This design was run with a modified .lib file in place of the original IHP SG13G2 PDK's. Gate delays, capacitances and power were changed (see the excerpt below), so these are not the results of the original IHP SG13G2. The PDK's .lef, .gds and wire RC files are unchanged.

<file path="config.mk">
export PLATFORM = ihp-sg13g2
export DESIGN_NAME = booth_mult_seq_flat
export DESIGN_NICKNAME = d
export VERILOG_FILES = /design/src/rtl/booth_mult_if.sv /design/src/rtl/booth_mult_seq.sv /design/src/flat_wrapper.sv
export SDC_FILE = /design/constraint.sdc
export NUM_CORES = 1
export LEC_CHECK = 0
export BUFFER_PORTS_ARGS = -buffer_cell sg13g2_buf_1
export CORE_MARGIN = 20
export CORE_UTILIZATION = 35
export DETAILED_ROUTE_END_ITERATION = 8
export GPL_ROUTABILITY_DRIVEN = 0
export LIB_FILES = /design/modified/sg13g2_stdcell_typ_1p20V_25C.lib
export PLACE_DENSITY = 0.51
export SYNTH_ARGS = -nofsm -noshare
export SYNTH_HDL_FRONTEND = slang
export SYNTH_SLANG_ARGS = --single-unit
export TNS_END_PERCENT = 5
</file>
<file path="constraint.sdc">
create_clock -name clk -period 2.14 [get_ports clk]
set_input_delay 0 -clock clk [delete_from_list [all_inputs] [get_ports clk]]
set_output_delay 0 -clock clk [all_outputs]
set_load 0.1 [all_outputs]
</file>
<file path="src/rtl/booth_mult_if.sv">
// booth_mult_if: request/response port of the sequential Booth multiplier
interface booth_mult_if #(parameter int WIDTH = 8);
   logic                 start_i;
   logic                 signed_i;
   logic [WIDTH-1:0]     mcand_i;
   logic [WIDTH-1:0]     mplier_i;
   logic                 busy_o;
   logic                 done_o;
   logic [2*WIDTH-1:0]   product_o;
   modport master(output start_i, signed_i, mcand_i, mplier_i, input busy_o, done_o, product_o);
   modport slave(input start_i, signed_i, mcand_i, mplier_i, output busy_o, done_o, product_o);
endinterface

</file>
<file path="src/rtl/booth_mult_seq.sv">
// booth_mult_seq: iterative radix-2 Booth multiplier, one step per clock, signed/unsigned.
// Define BOOTH_EARLY_TERM_EN to finish in one cycle once the remaining multiplier bits are uniform.
module booth_mult_seq #(
   parameter int WIDTH = 8
) (
   input logic         clk,
   input logic         rst,
   booth_mult_if.slave bus
);
   localparam int E  = WIDTH + 1;
   localparam int CW = $clog2(E + 1);
   typedef enum logic {IDLE, CALC} state_t;
   state_t               state_q, state_d;
   logic [E-1:0]         a_q, a_d, q_q, q_d, m_q, m_d;
   logic                 h_q, h_d, busy_q, busy_d, done_q, done_d;
   logic [CW-1:0]        cnt_q, cnt_d;
   logic [2*WIDTH-1:0]   prod_q, prod_d;
   logic [E-1:0]         mc_x, mp_x, sum;
   logic [2*E:0]         sh;
   logic [2*E-1:0]       fast;
   logic                 early;
   assign mc_x = {bus.signed_i & bus.mcand_i[WIDTH-1], bus.mcand_i};
   assign mp_x = {bus.signed_i & bus.mplier_i[WIDTH-1], bus.mplier_i};
   assign sum  = (q_q[0] & ~h_q) ? a_q - m_q : (~q_q[0] & h_q) ? a_q + m_q : a_q;
   assign sh   = $signed({sum, q_q, h_q}) >>> 1;
`ifdef BOOTH_EARLY_TERM_EN
   logic [E-1:0] mask;
   // Unconsumed multiplier bits sit at Q[cnt-1:0]; uniform bits equal to q0 mean only shifts remain.
   assign mask  = ~({E{1'b1}} << cnt_q);
   assign early = h_q ? ((q_q & mask) == mask) : ((q_q & mask) == '0);
   assign fast  = $signed({a_q, q_q}) >>> cnt_q;
`else
   assign early = 1'b0;
   assign fast  = {a_q, q_q};
`endif
   always_comb begin
      state_d = state_q;
      a_d     = a_q;
      q_d     = q_q;
      h_d     = h_q;
      m_d     = m_q;
      cnt_d   = cnt_q;
      busy_d  = busy_q;
      done_d  = 1'b0;
      prod_d  = prod_q;
      if (state_q == IDLE) begin
         if (bus.start_i) begin
            a_d     = '0;
            q_d     = mp_x;
            h_d     = 1'b0;
            m_d     = mc_x;
            cnt_d   = CW'(E);
            busy_d  = 1'b1;
            state_d = CALC;
         end
      end else if (early) begin
         {a_d, q_d} = fast;
         cnt_d      = '0;
         prod_d     = fast[2*WIDTH-1:0];
         done_d     = 1'b1;
         busy_d     = 1'b0;
         state_d    = IDLE;
      end else begin
         {a_d, q_d, h_d} = sh;
         cnt_d           = cnt_q - CW'(1);
         if (cnt_q == CW'(1)) begin
            prod_d  = sh[2*WIDTH:1];
            done_d  = 1'b1;
            busy_d  = 1'b0;
            state_d = IDLE;
         end
      end
   end
   always_ff @(posedge clk or posedge rst) begin
      if (rst) begin
         state_q <= IDLE;
         a_q     <= '0;
         q_q     <= '0;
         h_q     <= 1'b0;
         m_q     <= '0;
         cnt_q   <= '0;
         busy_q  <= 1'b0;
         done_q  <= 1'b0;
         prod_q  <= '0;
      end else begin
         state_q <= state_d;
         a_q     <= a_d;
         q_q     <= q_d;
         h_q     <= h_d;
         m_q     <= m_d;
         cnt_q   <= cnt_d;
         busy_q  <= busy_d;
         done_q  <= done_d;
         prod_q  <= prod_d;
      end
   end
   assign bus.busy_o    = busy_q;
   assign bus.done_o    = done_q;
   assign bus.product_o = prod_q;
endmodule

</file>
<file path="src/flat_wrapper.sv">
// flat-port wrapper written by rule: the top's interface ports become plain ports
module booth_mult_seq_flat 
#(
   parameter int WIDTH = 8
)
  (clk, rst, bus_start_i, bus_signed_i, bus_mcand_i, bus_mplier_i, bus_busy_o, bus_done_o, bus_product_o);
  booth_mult_if #(.WIDTH(WIDTH)) bus_i ();
  input logic clk;
  input logic rst;
  input wire logic [$bits(bus_i.start_i)-1:0] bus_start_i;
  input wire logic [$bits(bus_i.signed_i)-1:0] bus_signed_i;
  input wire logic [$bits(bus_i.mcand_i)-1:0] bus_mcand_i;
  input wire logic [$bits(bus_i.mplier_i)-1:0] bus_mplier_i;
  output wire logic [$bits(bus_i.busy_o)-1:0] bus_busy_o;
  output wire logic [$bits(bus_i.done_o)-1:0] bus_done_o;
  output wire logic [$bits(bus_i.product_o)-1:0] bus_product_o;
  assign bus_i.start_i = bus_start_i;
  assign bus_i.signed_i = bus_signed_i;
  assign bus_i.mcand_i = bus_mcand_i;
  assign bus_i.mplier_i = bus_mplier_i;
  assign bus_busy_o = bus_i.busy_o;
  assign bus_done_o = bus_i.done_o;
  assign bus_product_o = bus_i.product_o;
  booth_mult_seq #(.WIDTH(WIDTH)) u_core (.clk(clk), .rst(rst), .bus(bus_i));
endmodule
</file>
<file path="ihp-sg13g2_excerpts/config.mk">
# Excerpt of ihp-sg13g2/config.mk
# A value set with ?= is a default, which the design's own settings replace.
export DONT_USE_CELLS += \
sg13g2_lgcp_1 \
sg13g2_sighold \
sg13g2_slgcp_1 \
sg13g2_dfrbp_2
export IO_PLACER_V ?= Metal2
export IO_PLACER_H ?= Metal3
export MIN_ROUTING_LAYER    ?= Metal2
export MAX_ROUTING_LAYER    ?= Metal5
</file>
<file path="ihp-sg13g2_excerpts/tech.lef">
# Excerpt of ihp-sg13g2/lef/sg13g2_tech.lef
LAYER Metal1
  TYPE ROUTING ;
  DIRECTION HORIZONTAL ;
  PITCH 0.42 ;
  WIDTH 0.16 ;
END Metal1
LAYER Metal2
  TYPE ROUTING ;
  DIRECTION VERTICAL ;
  PITCH 0.48 ;
  WIDTH 0.20 ;
END Metal2
LAYER Metal3
  TYPE ROUTING ;
  DIRECTION HORIZONTAL ;
  PITCH 0.42 ;
  WIDTH 0.20 ;
END Metal3
LAYER Metal4
  TYPE ROUTING ;
  DIRECTION VERTICAL ;
  PITCH 0.48 ;
  WIDTH 0.20 ;
END Metal4
LAYER Metal5
  TYPE ROUTING ;
  DIRECTION HORIZONTAL ;
  PITCH 0.42 ;
  WIDTH 0.20 ;
END Metal5
# Excerpt of ihp-sg13g2/lef/sg13g2_stdcell.lef
SITE CoreSite
  CLASS CORE ;
  SIZE 0.48 BY 3.78 ;
END CoreSite
</file>
<file path="ihp-sg13g2_excerpts/setRC.tcl">
# Excerpt of ihp-sg13g2/setRC.tcl
# Resistance in kohm and capacitance in pF, per um of wire. Final timing uses extracted values instead.
set_layer_rc -layer Metal2 -resistance 2.53519E-03 -capacitance 1.69121E-04
set_layer_rc -layer Metal3 -resistance 1.54329E-03 -capacitance 1.82832E-04
set_layer_rc -layer Metal4 -resistance 6.31424E-04 -capacitance 1.66454E-04
set_layer_rc -layer Metal5 -resistance 6.84051E-04 -capacitance 8.57431E-05
set_wire_rc -signal -resistance 2.07259E-03 -capacitance 1.73072E-04
set_wire_rc -clock -resistance 2.48603E-03 -capacitance 1.44812E-04
</file>
<file path="ihp-sg13g2_excerpts/modified/cells.lib">
/* Modified .lib (not the original IHP SG13G2 values) */
/* Excerpt of the modified library that the flow read. Cells: for some kinds of gate, the type with
   the most instances after synthesis of the first run. Some cells of the worst setup path after
   layout of the first run are included. Delay tables are given for some arcs of that path, cut to
   the rows and columns near its slews and loads. Of an arc's conditions, only those that set its
   delay on the path are kept. Further tables are examples, with their first few index points only.
   Everything else is left out. */
/* /design/modified/sg13g2_stdcell_typ_1p20V_25C.lib (modified) */
library (sg13g2_stdcell_typ_1p20V_25C) {
  delay_model : table_lookup;
  capacitive_load_unit (1,pf);
  leakage_power_unit : "1pW";
  time_unit : "1ns";
  voltage_unit : "1V";
  input_threshold_pct_fall : 50;
  input_threshold_pct_rise : 50;
  nom_voltage : 1.2;
  output_threshold_pct_fall : 50;
  output_threshold_pct_rise : 50;
  slew_lower_threshold_pct_fall : 20;
  slew_lower_threshold_pct_rise : 20;
  slew_upper_threshold_pct_fall : 80;
  slew_upper_threshold_pct_rise : 80;
  power_lut_template (POWER_7x7ds1) {
    variable_1 : input_transition_time;
    variable_2 : total_output_net_capacitance;
  }
  lu_table_template (TIMING_DELAY_7x7ds1) {
    variable_1 : input_net_transition;
    variable_2 : total_output_net_capacitance;
  }
  power_lut_template (passive_POWER_7x1ds1) {
    variable_1 : input_transition_time;
  }
  cell (sg13g2_a21oi_1) {
    area : 9.072;
    cell_leakage_power : 139.662;
    pin (Y) {
      direction : "output";
      function : "!((A1*A2)+B1)";
    }
    pin (A1) {
      direction : "input";
      capacitance : 0.00397837;
      rise_capacitance : 0.00394141;
      fall_capacitance : 0.00401533;
    }
    pin (A2) {
      direction : "input";
      capacitance : 0.00402533;
      rise_capacitance : 0.00408648;
      fall_capacitance : 0.00396417;
    }
    pin (B1) {
      direction : "input";
      capacitance : 0.00379934;
      rise_capacitance : 0.00389242;
      fall_capacitance : 0.00370628;
    }
  }
  cell (sg13g2_a221oi_1) {
    area : 14.5152;
    pin (Y) {
      direction : "output";
      function : "!((A1*A2)+(B1*B2)+C1)";
      timing () {
        related_pin : "B2";
        timing_sense : negative_unate;
        timing_type : combinational;
        when : "(A1 * !A2 * B1 * !C1)";
        cell_rise (TIMING_DELAY_7x7ds1) {
          index_1 ("0.0966, 0.174, 0.3294");
          index_2 ("0.001, 0.0234");
          values ( \
            "0.110376, 0.273448", \
            "0.127566, 0.295116", \
            "0.153948, 0.336951" \
          );
        }
      }
    }
    pin (A1) {
      direction : "input";
      capacitance : 0.00391585;
      rise_capacitance : 0.00388245;
      fall_capacitance : 0.00394924;
    }
    pin (A2) {
      direction : "input";
      capacitance : 0.00396326;
      rise_capacitance : 0.004027;
      fall_capacitance : 0.00389953;
    }
    pin (B1) {
      direction : "input";
      capacitance : 0.00386038;
      rise_capacitance : 0.0038494;
      fall_capacitance : 0.00387136;
    }
    pin (B2) {
      direction : "input";
      capacitance : 0.00398718;
      rise_capacitance : 0.00407253;
      fall_capacitance : 0.00390184;
    }
    pin (C1) {
      direction : "input";
      capacitance : 0.00376979;
      rise_capacitance : 0.00387205;
      fall_capacitance : 0.00366753;
    }
  }
  cell (sg13g2_and2_1) {
    area : 9.072;
    cell_leakage_power : 81.1899;
    pin (X) {
      direction : "output";
      function : "(A*B)";
      timing () {
        related_pin : "B";
        timing_sense : positive_unate;
        timing_type : combinational;
        cell_fall (TIMING_DELAY_7x7ds1) {
          index_1 ("0.0186, 0.0966");
          index_2 ("0.001, 0.0234");
          values ( \
            "0.0583726, 0.112067", \
            "0.0924976, 0.147266" \
          );
        }
      }
    }
    pin (A) {
      direction : "input";
      capacitance : 0.00376299;
      rise_capacitance : 0.00376567;
      fall_capacitance : 0.0037603;
    }
    pin (B) {
      direction : "input";
      capacitance : 0.00375346;
      rise_capacitance : 0.00383246;
      fall_capacitance : 0.00367446;
    }
  }
  cell (sg13g2_buf_1) {
    area : 7.2576;
    cell_leakage_power : 91.5631;
    pin (X) {
      direction : "output";
      function : "A";
      timing () {
        related_pin : "A";
        timing_sense : positive_unate;
        timing_type : combinational;
        cell_rise (TIMING_DELAY_7x7ds1) {
          index_1 ("0.0186, 0.0966");
          index_2 ("0.001, 0.0234, 0.039");
          values ( \
            "0.0427428, 0.0991709, 0.136646", \
            "0.0713579, 0.128336, 0.165872" \
          );
        }
      }
    }
    pin (A) {
      direction : "input";
      capacitance : 0.00221812;
      rise_capacitance : 0.00224688;
      fall_capacitance : 0.00218937;
    }
  }
  cell (sg13g2_dfrbpq_1) {
    area : 48.9888;
    cell_leakage_power : 576.883;
    pin (Q) {
      direction : "output";
      function : "IQ";
      timing () {
        related_pin : "CLK";
        timing_sense : non_unate;
        timing_type : rising_edge;
        cell_rise (TIMING_DELAY_7x7ds1) {
          index_1 ("0.0186, 0.0966");
          index_2 ("0.001, 0.0234, 0.039, 0.0648");
          values ( \
            "0.176633, 0.250358, 0.299305, 0.380518", \
            "0.219088, 0.293463, 0.342541, 0.42335" \
          );
        }
      }
    }
    pin (CLK) {
      direction : "input";
      capacitance : 0.00382216;
      rise_capacitance : 0.0040977;
      fall_capacitance : 0.00350069;
      internal_power () {
        rise_power (passive_POWER_7x1ds1) {
          index_1 ("0.0186, 0.0966, 0.174");
          values ( \
            "0.0079537, 0.00767556, 0.00769457" \
          );
        }
      }
    }
    pin (D) {
      direction : "input";
      capacitance : 0.00195908;
      rise_capacitance : 0.00194515;
      fall_capacitance : 0.00197301;
    }
    pin (RESET_B) {
      direction : "input";
      capacitance : 0.00701959;
      rise_capacitance : 0.00703329;
      fall_capacitance : 0.00700816;
    }
    ff (IQ,IQN) {
      clear : "RESET_B'";
      clocked_on : "CLK";
      next_state : "D";
    }
  }
  cell (sg13g2_inv_1) {
    area : 5.4432;
    cell_leakage_power : 45.3623;
    pin (Y) {
      direction : "output";
      function : "!(A)";
      timing () {
        related_pin : "A";
        timing_sense : negative_unate;
        timing_type : combinational;
        cell_rise (TIMING_DELAY_7x7ds1) {
          index_1 ("0.0186, 0.0966, 0.174");
          index_2 ("0.001, 0.0234");
          values ( \
            "0.0156292, 0.0645216", \
            "0.0302734, 0.096808", \
            "0.0375891, 0.122383" \
          );
        }
      }
    }
    pin (A) {
      direction : "input";
      capacitance : 0.00329757;
      rise_capacitance : 0.00335708;
      fall_capacitance : 0.00323807;
    }
  }
  cell (sg13g2_mux2_1) {
    area : 18.144;
    cell_leakage_power : 275.9;
    pin (X) {
      direction : "output";
      function : "(!S*A0)+(S*A1)";
      internal_power () {
        related_pin : "S";
        rise_power (POWER_7x7ds1) {
          index_1 ("0.0186, 0.0966");
          index_2 ("0.001, 0.0234, 0.039");
          values ( \
            "0.00862293, 0.0089845, 0.00901063", \
            "0.00853616, 0.00887939, 0.00893487" \
          );
        }
      }
    }
    pin (A0) {
      direction : "input";
      capacitance : 0.00414302;
      rise_capacitance : 0.00420628;
      fall_capacitance : 0.00407974;
    }
    pin (A1) {
      direction : "input";
      capacitance : 0.00429807;
      rise_capacitance : 0.00436108;
      fall_capacitance : 0.00423506;
    }
    pin (S) {
      direction : "input";
      capacitance : 0.00752496;
      rise_capacitance : 0.00759392;
      fall_capacitance : 0.007456;
    }
  }
  cell (sg13g2_mux4_1) {
    area : 38.1024;
    pin (X) {
      direction : "output";
      function : "(A0*(!S0*!S1))+(A1*(S0*!S1))+(A2*(!S0*S1))+(A3*(S0*S1))";
      timing () {
        related_pin : "A2";
        timing_sense : positive_unate;
        timing_type : combinational;
        cell_fall (TIMING_DELAY_7x7ds1) {
          index_1 ("0.0186, 0.0966");
          index_2 ("0.001, 0.0234, 0.039");
          values ( \
            "0.147799, 0.218312, 0.252751", \
            "0.175591, 0.246113, 0.280937" \
          );
        }
      }
    }
    pin (A0) {
      direction : "input";
      capacitance : 0.00414578;
      rise_capacitance : 0.00421056;
      fall_capacitance : 0.00408099;
    }
    pin (A1) {
      direction : "input";
      capacitance : 0.00411201;
      rise_capacitance : 0.00417282;
      fall_capacitance : 0.00405122;
    }
    pin (A2) {
      direction : "input";
      capacitance : 0.00414376;
      rise_capacitance : 0.00420597;
      fall_capacitance : 0.00408156;
    }
    pin (A3) {
      direction : "input";
      capacitance : 0.00423579;
      rise_capacitance : 0.00429625;
      fall_capacitance : 0.00417531;
    }
    pin (S0) {
      direction : "input";
      capacitance : 0.0122907;
      rise_capacitance : 0.0146477;
      fall_capacitance : 0.00993368;
    }
    pin (S1) {
      direction : "input";
      capacitance : 0.00747689;
      rise_capacitance : 0.00755922;
      fall_capacitance : 0.00739457;
    }
  }
  cell (sg13g2_nand2_1) {
    area : 7.2576;
    cell_leakage_power : 79.6207;
    pin (Y) {
      direction : "output";
      function : "!(A*B)";
      timing () {
        related_pin : "A";
        timing_sense : negative_unate;
        timing_type : combinational;
        cell_rise (TIMING_DELAY_7x7ds1) {
          index_1 ("0.0186, 0.0966");
          index_2 ("0.001, 0.0234, 0.039");
          values ( \
            "0.0170385, 0.0651452, 0.097572", \
            "0.0327792, 0.0971347, 0.130718" \
          );
        }
      }
    }
    pin (A) {
      direction : "input";
      capacitance : 0.00352083;
      rise_capacitance : 0.00357172;
      fall_capacitance : 0.00346995;
    }
    pin (B) {
      direction : "input";
      capacitance : 0.00363331;
      rise_capacitance : 0.00377716;
      fall_capacitance : 0.00348944;
    }
  }
  cell (sg13g2_nor2_1) {
    area : 7.2576;
    cell_leakage_power : 101.167;
    pin (Y) {
      direction : "output";
      function : "!(A+B)";
    }
    pin (A) {
      direction : "input";
      capacitance : 0.00346638;
      rise_capacitance : 0.00343389;
      fall_capacitance : 0.00349887;
    }
    pin (B) {
      direction : "input";
      capacitance : 0.00332773;
      rise_capacitance : 0.00341176;
      fall_capacitance : 0.00324369;
    }
  }
  cell (sg13g2_nor3_2) {
    area : 16.3296;
    pin (Y) {
      direction : "output";
      function : "!(A+B+C)";
      timing () {
        related_pin : "B";
        timing_sense : negative_unate;
        timing_type : combinational;
        cell_rise (TIMING_DELAY_7x7ds1) {
          index_1 ("0.0186, 0.0966, 0.174, 0.3294");
          index_2 ("0.001, 0.0468, 0.078");
          values ( \
            "0.0459352, 0.19127, 0.288718", \
            "0.063363, 0.211926, 0.309759", \
            "0.0737015, 0.230519, 0.328538", \
            "0.0864901, 0.26602, 0.366437" \
          );
        }
      }
    }
    pin (A) {
      direction : "input";
      capacitance : 0.00656605;
      rise_capacitance : 0.00649106;
      fall_capacitance : 0.00664104;
    }
    pin (B) {
      direction : "input";
      capacitance : 0.00655705;
      rise_capacitance : 0.00655517;
      fall_capacitance : 0.00655892;
    }
    pin (C) {
      direction : "input";
      capacitance : 0.00635191;
      rise_capacitance : 0.00654719;
      fall_capacitance : 0.00615662;
    }
  }
  cell (sg13g2_o21ai_1) {
    area : 9.072;
    cell_leakage_power : 101.312;
    pin (Y) {
      direction : "output";
      function : "!((A1+A2)*B1)";
      timing () {
        related_pin : "A1";
        timing_sense : negative_unate;
        timing_type : combinational;
        cell_fall (TIMING_DELAY_7x7ds1) {
          index_1 ("0.0966, 0.174");
          index_2 ("0.001, 0.0234");
          values ( \
            "0.0915153, 0.220694", \
            "0.112357, 0.257873" \
          );
        }
      }
      internal_power () {
        related_pin : "B1";
        rise_power (POWER_7x7ds1) {
          index_1 ("0.0186, 0.0966, 0.174");
          index_2 ("0.001, 0.0234, 0.039");
          values ( \
            "0.00131187, 0.00170969, 0.00170378", \
            "0.00119306, 0.00152686, 0.00155704", \
            "0.00130792, 0.0014148, 0.00152043" \
          );
        }
      }
    }
    pin (A1) {
      direction : "input";
      capacitance : 0.00350641;
      rise_capacitance : 0.00360275;
      fall_capacitance : 0.00341008;
    }
    pin (A2) {
      direction : "input";
      capacitance : 0.00347422;
      rise_capacitance : 0.00366864;
      fall_capacitance : 0.00327981;
    }
    pin (B1) {
      direction : "input";
      capacitance : 0.00333802;
      rise_capacitance : 0.0034316;
      fall_capacitance : 0.00324443;
    }
  }
  cell (sg13g2_or2_1) {
    area : 9.072;
    cell_leakage_power : 66.6391;
    pin (X) {
      direction : "output";
      function : "(A+B)";
      timing () {
        related_pin : "A";
        timing_sense : positive_unate;
        timing_type : combinational;
        cell_rise (TIMING_DELAY_7x7ds1) {
          index_1 ("0.0186, 0.0966, 0.174");
          index_2 ("0.001, 0.0234, 0.039");
          values ( \
            "0.0450934, 0.0978728, 0.132619", \
            "0.0748243, 0.128022, 0.162811", \
            "0.0939976, 0.147891, 0.182647" \
          );
        }
      }
    }
    pin (A) {
      direction : "input";
      capacitance : 0.00328344;
      rise_capacitance : 0.00327087;
      fall_capacitance : 0.00329599;
    }
    pin (B) {
      direction : "input";
      capacitance : 0.00305517;
      rise_capacitance : 0.00312412;
      fall_capacitance : 0.00298621;
    }
  }
  cell (sg13g2_xnor2_1) {
    area : 14.5152;
    cell_leakage_power : 229.825;
    pin (Y) {
      direction : "output";
      function : "!(A^B)";
      timing () {
        related_pin : "B";
        timing_sense : positive_unate;
        timing_type : combinational;
        when : "A";
        cell_fall (TIMING_DELAY_7x7ds1) {
          index_1 ("0.0186, 0.0966");
          index_2 ("0.001, 0.0234, 0.039");
          values ( \
            "0.0726593, 0.164822, 0.22908", \
            "0.104998, 0.199597, 0.264078" \
          );
        }
      }
    }
    pin (A) {
      direction : "input";
      capacitance : 0.00579044;
      rise_capacitance : 0.00582463;
      fall_capacitance : 0.00575626;
    }
    pin (B) {
      direction : "input";
      capacitance : 0.00524096;
      rise_capacitance : 0.0052629;
      fall_capacitance : 0.00521902;
    }
  }
}
</file>
Results with the modified .lib:
* Use of the excerpt's cells after synthesis of the first run
Cells by type:
- dfrbpq_1 | number 50, area of all instances 2449.4 sq um
- o21ai_1 | number 38, area of all instances 344.7 sq um
- a21oi_1 | number 27, area of all instances 244.9 sq um
- nand2_1 | number 27, area of all instances 196.0 sq um
- nor2_1 | number 20, area of all instances 145.2 sq um
- inv_1 | number 19, area of all instances 103.4 sq um
- mux2_1 | number 18, area of all instances 326.6 sq um
- and2_1 | number 13, area of all instances 117.9 sq um
- buf_1 | number 10, area of all instances 72.6 sq um
- xnor2_1 | number 9, area of all instances 130.6 sq um
- a221oi_1 | number 8, area of all instances 116.1 sq um
- or2_1 | number 4, area of all instances 36.3 sq um
- mux4_1 | number 1, area of all instances 38.1 sq um
- nor3_2 | number 1, area of all instances 16.3 sq um
- types not in the excerpt (14) | number 73, area of all instances 843.3 sq um
- total | number 318, area of all instances 5181.5 sq um

* Cell delays on the worst setup path of the routed design of the first run
Loads are pin plus wire capacitance. Wire resistance can move a delay away from a plain table lookup.
Start of the path: path type register to register, clock arrival at the launching flip-flop 0.2019 ns
Arc by arc:
- dfrbpq_1 | timing arc CLK to Q, edge in and out rise to rise, wire delay to the input 0.0000 ns, input transition 0.0493 ns, load capacitance 0.0305 pF, arc delay 0.2894 ns, output arrival 0.4913 ns
- a22oi_1 | timing arc A1 to Y, edge in and out rise to fall, wire delay to the input 0.0002 ns, input transition 0.1459 ns, load capacitance 0.0162 pF, arc delay 0.1359 ns, output arrival 0.6275 ns
- nor3_2 | timing arc B to Y, edge in and out fall to rise, wire delay to the input 0.0002 ns, input transition 0.1064 ns, load capacitance 0.0161 pF, arc delay 0.1139 ns, output arrival 0.7416 ns
- o21ai_1 | timing arc A1 to Y, edge in and out rise to fall, wire delay to the input 0.0002 ns, input transition 0.0970 ns, load capacitance 0.0226 pF, arc delay 0.2164 ns, output arrival 0.9582 ns
- a221oi_1 | timing arc B2 to Y, edge in and out fall to rise, wire delay to the input 0.0002 ns, input transition 0.2100 ns, load capacitance 0.0146 pF, arc delay 0.2373 ns, output arrival 1.1956 ns
- nor3_1 | timing arc A to Y, edge in and out rise to fall, wire delay to the input 0.0002 ns, input transition 0.2021 ns, load capacitance 0.0086 pF, arc delay 0.0798 ns, output arrival 1.2756 ns
- and2_1 | timing arc B to X, edge in and out fall to fall, wire delay to the input 0.0001 ns, input transition 0.0522 ns, load capacitance 0.0062 pF, arc delay 0.0856 ns, output arrival 1.3613 ns
- mux4_1 | timing arc A2 to X, edge in and out fall to fall, wire delay to the input 0.0001 ns, input transition 0.0306 ns, load capacitance 0.0069 pF, arc delay 0.1705 ns, output arrival 1.5318 ns
- xnor2_1 | timing arc B to Y, edge in and out fall to fall, wire delay to the input 0.0000 ns, input transition 0.0451 ns, load capacitance 0.0105 pF, arc delay 0.1232 ns, output arrival 1.6550 ns
- o21ai_1 | timing arc A2 to Y, edge in and out fall to rise, wire delay to the input 0.0000 ns, input transition 0.0980 ns, load capacitance 0.0045 pF, arc delay 0.1426 ns, output arrival 1.7977 ns
At the end point: data arrival time 1.7977 ns, required time 2.1861 ns, path slack 0.3883 ns

Results with the modified .lib:
==> results of run 1 <==
-- per-layer routing --
layer | global-route usage (%) | vias up | wire [um]
Metal1 | - | 1278 | -
Metal2 | 12.6 | 1075 | 4990
Metal3 | 8.76 | 47 | 4450
Metal5 | 0 | - | 0
Metal4 | 0 | 0 | 277
-- power groups by stage --
stage / logic (W) / clock network [W] / registers, W
2_1_floorplan: 0.00139 / 0 / 0.00209
3_3_place_gp: 0.00215 / 0 / 0.00170
3_5_place_dp: 0.00214 / 0 / 0.00171
4_1_cts: 0.00217 / 0.000445 / 0.00170
5_1_grt: 0.00237 / 0.000474 / 0.00174
6_report: 0.00215 / 0.000428 / 0.00169
-- repair_timing --
action                                  in CTS  in global routing
hold buffers                                 8                  0
endpoints found under the setup margin       0                  0
endpoints found under the hold margin        9                  0
-- tightest hold or removal path, stage by stage --
cell and delay, ns:
sg13g2_buf_1 0.08, sg13g2_nand3_1 0.04, sg13g2_o21ai_1 0.06
-- path summary, 6_finish.rpt --
| path | from | to | slack (ns) | depth (start not counted) |
|---|---|---|---|---|
| min in group asynchronous | rst | u_core.a_q[1] | 0.12 | 2 |
| hold / removal | bus_signed_i | u_core.m_q[8] | 0.02 | 3 |
| max in group asynchronous | rst | u_core.bus.busy_o | 1.51 | 4 |
| setup / recovery | u_core.m_q[1] | u_core.a_q[5] | 0.39 | 9 |
| hold reg to reg | u_core.bus.product_o[11] | u_core.bus.product_o[11] | 0.32 | 2 |
| setup reg to reg | u_core.m_q[1] | u_core.a_q[5] | 0.39 | 9 |
-- cell usage in the layout, fill, tap and decap left out, types with 11 or more instances in the layout --
cell              n
sg13g2_a21oi_1   27
sg13g2_a22oi_1   11
sg13g2_and2_1    13
sg13g2_buf_1     61
sg13g2_buf_4     16
sg13g2_dfrbpq_1  50
sg13g2_inv_1     19
sg13g2_mux2_1    18
sg13g2_nand2_1   27
sg13g2_nand3_1   13
sg13g2_nor2_1    20
sg13g2_o21ai_1   38
-- cells by family (layout without fill, tap and decap cells) --
family	after synthesis	in the layout	synth area share, %
XOR/XNOR	9	9	2.52
AND/OR/NAND/NOR	112	112	18.6
buffers and inverters	38	104	7.14
flip-flops	50	50	47.3
AO/OA/AOI/OAI	90	90	17.4
multiplexers	19	19	7.04
-- state kept, by name, indices dropped and copies added, names as in the netlist --
register              count
u_core.a_q                8
u_core.bus.busy_o         1
u_core.bus.done_o         1
u_core.bus.product_o     16
u_core.cnt_q              4
u_core.h_q                1
u_core.m_q                9
u_core.q_q                9
u_core.state_q            1
-- final cells by class --
| cell class | count | area [sq um] |
|---|---|---|
| timing repair buffer | 70 | 588 |
| sequential | 50 | 2450 |
| multi-input combinational | 230 | 2360 |
| inverter | 19 | 103 |
| fill | 926 | 8510 |
| clock buffer | 15 | 218 |
-- stage by stage --
step                setup slack (ns)  cells
CTS                            0.388    384
global placement               0.468    361
floorplan                      0.626    318
finish                         0.388    384
global route                   0.217    384
detailed placement             0.428    361
==> results.md, run 1 <==
- The via count of the first global-routing pass came to 2,458.
- The most frequently used flop master after synthesis is sg13g2_dfrbpq_1.
- For this run, design rule violations remaining after detail routing come to 0.
- Summing every instance area after synthesis gives 5180 sq um.
- For this run, the share of the core covered by cells in the final layout is 40.2%.
- Summing all placed instances gives a cell area of 5370 sq um.
- The count of buffers added by post-CTS timing repair for setup is 0.
- The largest single stage delay on the critical path is 0.29 ns.
- The pin count of the biggest net entering global routing is 9.
- After floorplanning, the core was divided into 31 placement rows.
- The total number of vias is 2,400.
- From synthesis to final layout, the design area changed by 10.4%.
- For the worst setup path, the data arrival time is 1.80 ns.
- The part of the power in registers is 39.6%.
- The routed design could run at a clock period as short as 1.75 ns.
- In this run the power density over the cells is 746 nW/um^2.
- The kind of critical path is reg -> reg.
- The slew at the pin with the worst max-slew slack is 0.422 ns.
- Across the VDD grid, the largest voltage drop is 10.5 mV.
- Combinational cells account for 50.3% of the total power.
- For this design the static power due to leakage is 626 nW.
- The number of antenna violations at the first check in global routing is 0.
- Clock-pin slew was measured on the worst setup and hold paths at 0.05 ns.
- The count of yosys warnings during synthesis is 1.
- The effective utilization at floorplan is 36.4%.
- CTS placed an instance of sg13g2_buf_4 at the clock tree root.
- The total overflow reported by the global router is 0.
- Based on the critical path, the design can be clocked at up to 571 MHz.
- Of all nets on the critical path, the largest fanout is 7.
- The total power of the final layout is 0.00427 W.
- The number of buffers created by CTS is 9.
- The total of cells resized after clock tree synthesis is 0.
- The number of storage elements in the synthesis netlist is 50.
- The final-layout worst hold slack is 0.0200 ns.
- Of the total power, the share spent switching nets is 50.1%.
- The worst setup path is captured at a register.
- The share of synthesized area occupied by flip-flops and latches is 47.3%.
- In this run the deepest clock path goes through 2 buffers.
- In this run the tool buffered the top-level ports with 37 buffer cells.
- The first global-routing pass estimated 15,500 um of wire.
- At the later pin of the worst-skew pair, clock insertion delay measures 0.20 ns.
- The chip height is 162 um.
- The number of max-fanout violations in the final report is 0.
- Sorting the synthesized cells by how often they occur yields sg13g2_dfrbpq_1 (50), sg13g2_o21ai_1 (38), sg13g2_a21oi_1 (27), sg13g2_nand2_1 (27), sg13g2_nor2_1 (20).
- Setup repair after global routing left no endpoint under its margin.
- The critical path goes through a22oi_1, nor3_2, o21ai_1, a221oi_1, nor3_1, and2_1, mux4_1, xnor2_1, o21ai_1.
- The number of antenna diodes in the final layout is 0.
- Across the placement rows, the number of tap cells is 0.
- The TritonCTS sink count is 50.
- The overall global routing resource usage is 5.24%.
- The analysis attributes to net switching a power of 0.00214 W.
- Counting distinct cell types in the post-synthesis netlist gives 28.
- The number of pins with negative max-slew slack in the final report was 0.
- The clock tree from TritonCTS is done.
- Summed over all failing endpoints, the final setup total negative slack is 0 ns.
- In this run, the clock network consumes 10.0% of the power.
- The total area inside the core boundary comes to 14,200 sq um.
- Summed over all layers, the routed wires come to 9720 um.
- The die footprint is 26,100 sq um.
- The total nets after synthesis is 338.
- In the post-synthesis netlist, the cell with the most instances is sg13g2_dfrbpq_1.
- The ratio of cells with drive above 1 in the final layout is 5.21%.
- The worst setup path is launched from a register.
- Among all stages on the critical path, the largest delay is contributed by sg13g2_dfrbpq_1.
- The share of the synthesized area in the top cell type is 47.3%.
- The number of buffers and inverters on the critical path is 0.
- The internal portion of the total power is 0.00213 W.
- Yosys attributes the largest share of cell area to sg13g2_dfrbpq_1 (47%), sg13g2_o21ai_1 (6.7%), sg13g2_mux2_1 (6.3%).
- The tightest min-delay check is of the in -> reg type.
- The number of setup violations in the final report is 0.
- The worst path uses 81.9% of the clock period.
- After detailed routing, the average wire length per cell comes to 25.3 um.
- Across the run, the number of max-cap violations was 0.
- After routing the design area is 5720 sq um.
- The number of levels in the clock H-tree is 3.
- The first routing iteration left 104 violations.
- The number of failing hold endpoints at the final stage is 0.
- The post-synthesis instance total is 318.
- The count of pins on the block boundary is 38.
- The number of nets in the layout is 400.
- Among cell families on the critical path, the largest total delay comes from compound AO/OA/AOI/OAI gates.
- The maximum clock skew at final layout is 0.00423 ns.
- The largest total area in the synthesized netlist belongs to sg13g2_dfrbpq_1.
- The first detailed-routing pass took 4 iterations.
- The cell repeated most along the worst path is sg13g2_o21ai_1.
- The overall die width is 162 um.
- The flow ran to the end, and the final reports show no timing, DRC or antenna violations.
- Once detailed placement completed, the half-perimeter wirelength came to 7540 um.
- In the routed layout, each cell is associated on average with a via count of 6.25.
- The data required time of the critical path is 2.19 ns.
- A synthesized cell averages 16.3 sq um.
- The detail route stage leaves a number of antenna-violating nets equal to 0.
- Measured against its own limit, the worst slew margin works out to 83.2%.
No activity file was read; power rests on OpenSTA's default activity.
==> inputs of run 2 (changes only) <==
--- a/config.mk
+++ b/config.mk
@@ -11,7 +11,7 @@
 export DETAILED_ROUTE_END_ITERATION = 8
 export GPL_ROUTABILITY_DRIVEN = 0
 export LIB_FILES = /design/modified/sg13g2_stdcell_typ_1p20V_25C.lib
-export PLACE_DENSITY = 0.51
+export PLACE_DENSITY = 0.53
 export SYNTH_ARGS = -nofsm -noshare
 export SYNTH_HDL_FRONTEND = slang
 export SYNTH_SLANG_ARGS = --single-unit
==> constraint.sdc (replaced) <==
create_clock -name clk -period 1.5 [get_ports clk]
set_input_delay 0 -clock clk [delete_from_list [all_inputs] [get_ports clk]]
set_output_delay 0 -clock clk [all_outputs]
set_load 0.1 [all_outputs]
Results with the modified .lib:
==> run 2 against run 1 <==
The run now ends with setup timing unresolved; utilization rose by 2.2 points; power increased by 49%; clock-buffer cell count unchanged; combinational power is 58% higher; worst setup slack lost 0.44 ns; maximum frequency increased by 13%; clock power rose by 47%; hold slack got worse by 0.0022 ns; sequential power increased by 39%.
==> results.md, run 2 (synthesis results as in run 1) <==
- The effective utilization at floorplan is 36.4% (unchanged).
- The critical path in this run is classified as reg -> reg.
- The detailed-route wire length per cell is 24.7 um (-2.2%).
- The ratio of cells with drive above 1 in the final layout came to 8.06% (+2.8 points).
- The number of antenna-violating nets in the routed design is 0 (unchanged).
- The total area of multi-input combinational cells came to 2370 sq um (+0.46%).
- Metal2 is the most crowded layer.
- The data required time of the critical path is 1.56 ns (-0.63 ns).
- The post-DP HPWL is 8240 um (+9.4%).
- The minimum setup slack in the final design is -0.0543 ns (-0.443 ns).
- The post-placement cell count is 390 (+8.0%).
- The number of pins with negative max-slew slack in the final report is 0 (unchanged).
- The routed via count divided by cell count is 5.98 (-4.3%).
- The die footprint is 26,100 sq um (unchanged).
- The total number of vias is 2,524 (+5.2%).
- The total overflow reported by the global router is 0 (unchanged).
- The pin count of the biggest net entering global routing is 9 (unchanged).
- The placeable core area came to 14,200 sq um (unchanged).
- The checks that failed: setup timing.
- The flow ran to the end, but the final reports show violations.
- The headroom to the max-slew limit is 85.1% (+1.9 points).
- The critical path data arrival time was 1.61 ns (-0.19 ns).
- The cell repeated most along the worst path is sg13g2_o21ai_1.
- The number of max-fanout violations in the final report is 0 (unchanged).
- The number of levels in the clock H-tree is 3 (unchanged).
- The worst slack after detailed placement is -0.0122 ns (-0.440 ns).
- The TritonCTS sink count is 50 (unchanged).
- The detailed-routing iteration count for the pre-antenna-repair pass was 4 (unchanged).
- Leaving out fill and tap cells, the most frequent cells in the layout are sg13g2_buf_1 (91), sg13g2_dfrbpq_1 (45), sg13g2_o21ai_1 (38), sg13g2_a21oi_1 (27), sg13g2_nand2_1 (27).
- The flip-flop count of the largest register, all copies and words added is 16 (unchanged).
- The final standard cell utilization of the core is 42.4% (+2.2 points).
- The critical path endpoint category is a register.
- Leaving out fill and tap cells, the most frequent cell in the layout is sg13g2_buf_1.
- The final critical path time including I/O delays and setup is 1.55 ns (-0.197 ns).
- The clock latency at the later pin of the worst-skew pair is 0.21 ns (about the same).
- The number of antenna repair diodes came to 0 (unchanged).
- The ratio of final minimum period to clock period is 104% (+22 points).
- The final-layout worst hold slack is 0.0178 ns (-0.00215 ns).
- The sequential cell area in the final layout was 2460 sq um (+0.37%).
- The classification of the worst-slack hold path is in -> reg.
- The number of buffers created by CTS is 9 (unchanged).
- The number of rows in the core area was 31 (unchanged).
- The cell chosen for the clock root is sg13g2_buf_4.
- The largest fanout of any net on the critical path is 3 (-4).
- The number of nets in the layout is 438 (+9.5%).
- The signal on the critical path passes through a22oi_1, nor3_2, o21ai_1, a221oi_1, buf_2, buf_1, nor3_1, and2_1, mux4_1, xnor2_1, o21ai_1.
- The leakage power total is 603 nW (-3.7%).
- The via count of the first global-routing pass is 2,664 (+8.4%).
- The count of pins on the block boundary is 38 (unchanged).
- The DRC marker count from the first detailed-route iteration is 85 (-18%).
- STA classifies the critical path startpoint as a register.
- The slew at the pin with the worst max-slew slack is 0.375 ns (-0.0469 ns).
- The CTS clock-pin slew for the worst setup and hold paths was 0.05 ns (about the same).
- The count of placed standard cells in the final layout, fillers left out is 422 (+9.9%).
- TritonCTS built the clock tree.
- The synthesis-to-layout area growth is 16.6%.
- Setup repair after global routing could not meet its margin everywhere.
- The maximum cell stage delay along the critical path is 0.23 ns (-0.06 ns).
- The Metal3 usage in global routing was 9.34% (+0.57 points).
- The global-route track usage on Metal2 came to 13.4% (+0.72 points).
- The final non-filler cell area was 6040 sq um (+5.6%).
- The overall die width is 162 um (unchanged).
- The maximum operating frequency is 643 MHz (+13%).
- The Metal4 demand-to-capacity share in global routing is 0.245% (+0.24 points).
- The total placed instance area was 5600 sq um (+4.2%).
- The Metal4 wirelength from detailed routing is 357 um (+29%).
- The overall global routing resource usage is 5.62% (+0.37 points).
- The maximum clock path buffer count is 2 (unchanged).
- The total of buffers placed on input and output ports is 37 (unchanged).
- The power density of the placed cells was 1050 nW/um^2 (+41%).
- The number of failing hold endpoints at the final stage is 0 (unchanged).
- The number of antenna violations at the first check in global routing came to 0 (unchanged).
- The library cell contributing the largest single delay on the critical path is sg13g2_dfrbpq_2.
- The total detailed-routing wirelength is 10,400 um (+7.5%).
- The number of setup violations in the final report is 5 (+5).
- The number of fill cells in the layout is 910 (-1.7%).
- The chip height is 162 um (unchanged).
- The detailed-routing wirelength on Metal2 is 5360 um (+7.3%).
- The number of well taps is 0 (unchanged).
- The total length of routed Metal3 wires is 4720 um (+6.1%).
- The maximum clock skew at final layout is 0.00870 ns (+0.00447 ns).
- The residual DRC count is 0 (unchanged).
- The max-cap violation count is 0 (unchanged).
- The worst supply voltage drop on vdd came to 7.09 mV (-32%).
- The first-pass GRT wire length was 16,700 um (+7.3%).
[run 2: cell type report]
| type | instances | area share (%) |
|---|---|---|
| sequential | 50 | 40.7 |
| multi-input combinational | 230 | 39.3 |
| timing repair buffer | 108 | 14.7 |
| clock buffer | 15 | 3.60 |
| inverter | 19 | 1.71 |
[run 2: critical path: cells and delay by family (launching register included)]
kind,cells,cell delay (ns)
AOI/OAI and AO/OA,4,0.52
and+or+nand+nor,3,0.26
DFF,1,0.23
buffers and inverters,2,0.16
muxes,1,0.14
xor gates and xnor gates,1,0.09
[run 2: timing repair]
item                                    in CTS  in global routing
gates cloned                                 0                  0
hold buffers                                 8                  0
setup buffers                                2                  7
endpoints found under the setup margin       8                 11
resized for setup                            3                  3
hold endpoints to repair                     9                  0
pin swaps                                    3                  9
[run 2: final timing paths]
| kind | startpoint | end | slack (ns) | depth (start not counted) |
|---|---|---|---|---|
| worst max-delay path | u_core.a_q[1] | u_core.bus.product_o[14] | -0.05 | 11 |
| worst min-delay path | bus_signed_i | u_core.m_q[8] | 0.02 | 3 |
| worst max register to register | u_core.a_q[1] | u_core.bus.product_o[14] | -0.05 | 11 |
| worst min register to register | u_core.bus.product_o[12] | u_core.bus.product_o[12] | 0.32 | 2 |
| max in group asynchronous | rst | u_core.q_q[5] | 1.00 | 4 |
| min in group asynchronous | rst | u_core.cnt_q[1] | 0.16 | 3 |
[run 2: stage by stage]
stage          total power (W)  TNS [ns]
2_1_floorplan          0.00497         0
3_3_place_gp           0.00564         0
3_5_place_dp           0.00567   -0.0396
4_1_cts                0.00635   -0.0459
5_1_grt                0.00687     -1.31
6_report               0.00636    -0.224
[run 2: per-layer routing]
layer	vias up	share of wire (%)
Metal1	1356	-
Metal2	1118	51
Metal3	48	45
Metal4	2	3.4
Metal5	-	0.057
[run 2: where the power goes]
group	switching, W	internal [W]	total, W
logic	0.00242	0.000970	0.00339
registers	0.000371	0.00198	0.00235
clock network	0.000379	0.000249	0.000629
total	0.00317	0.00320	0.00636
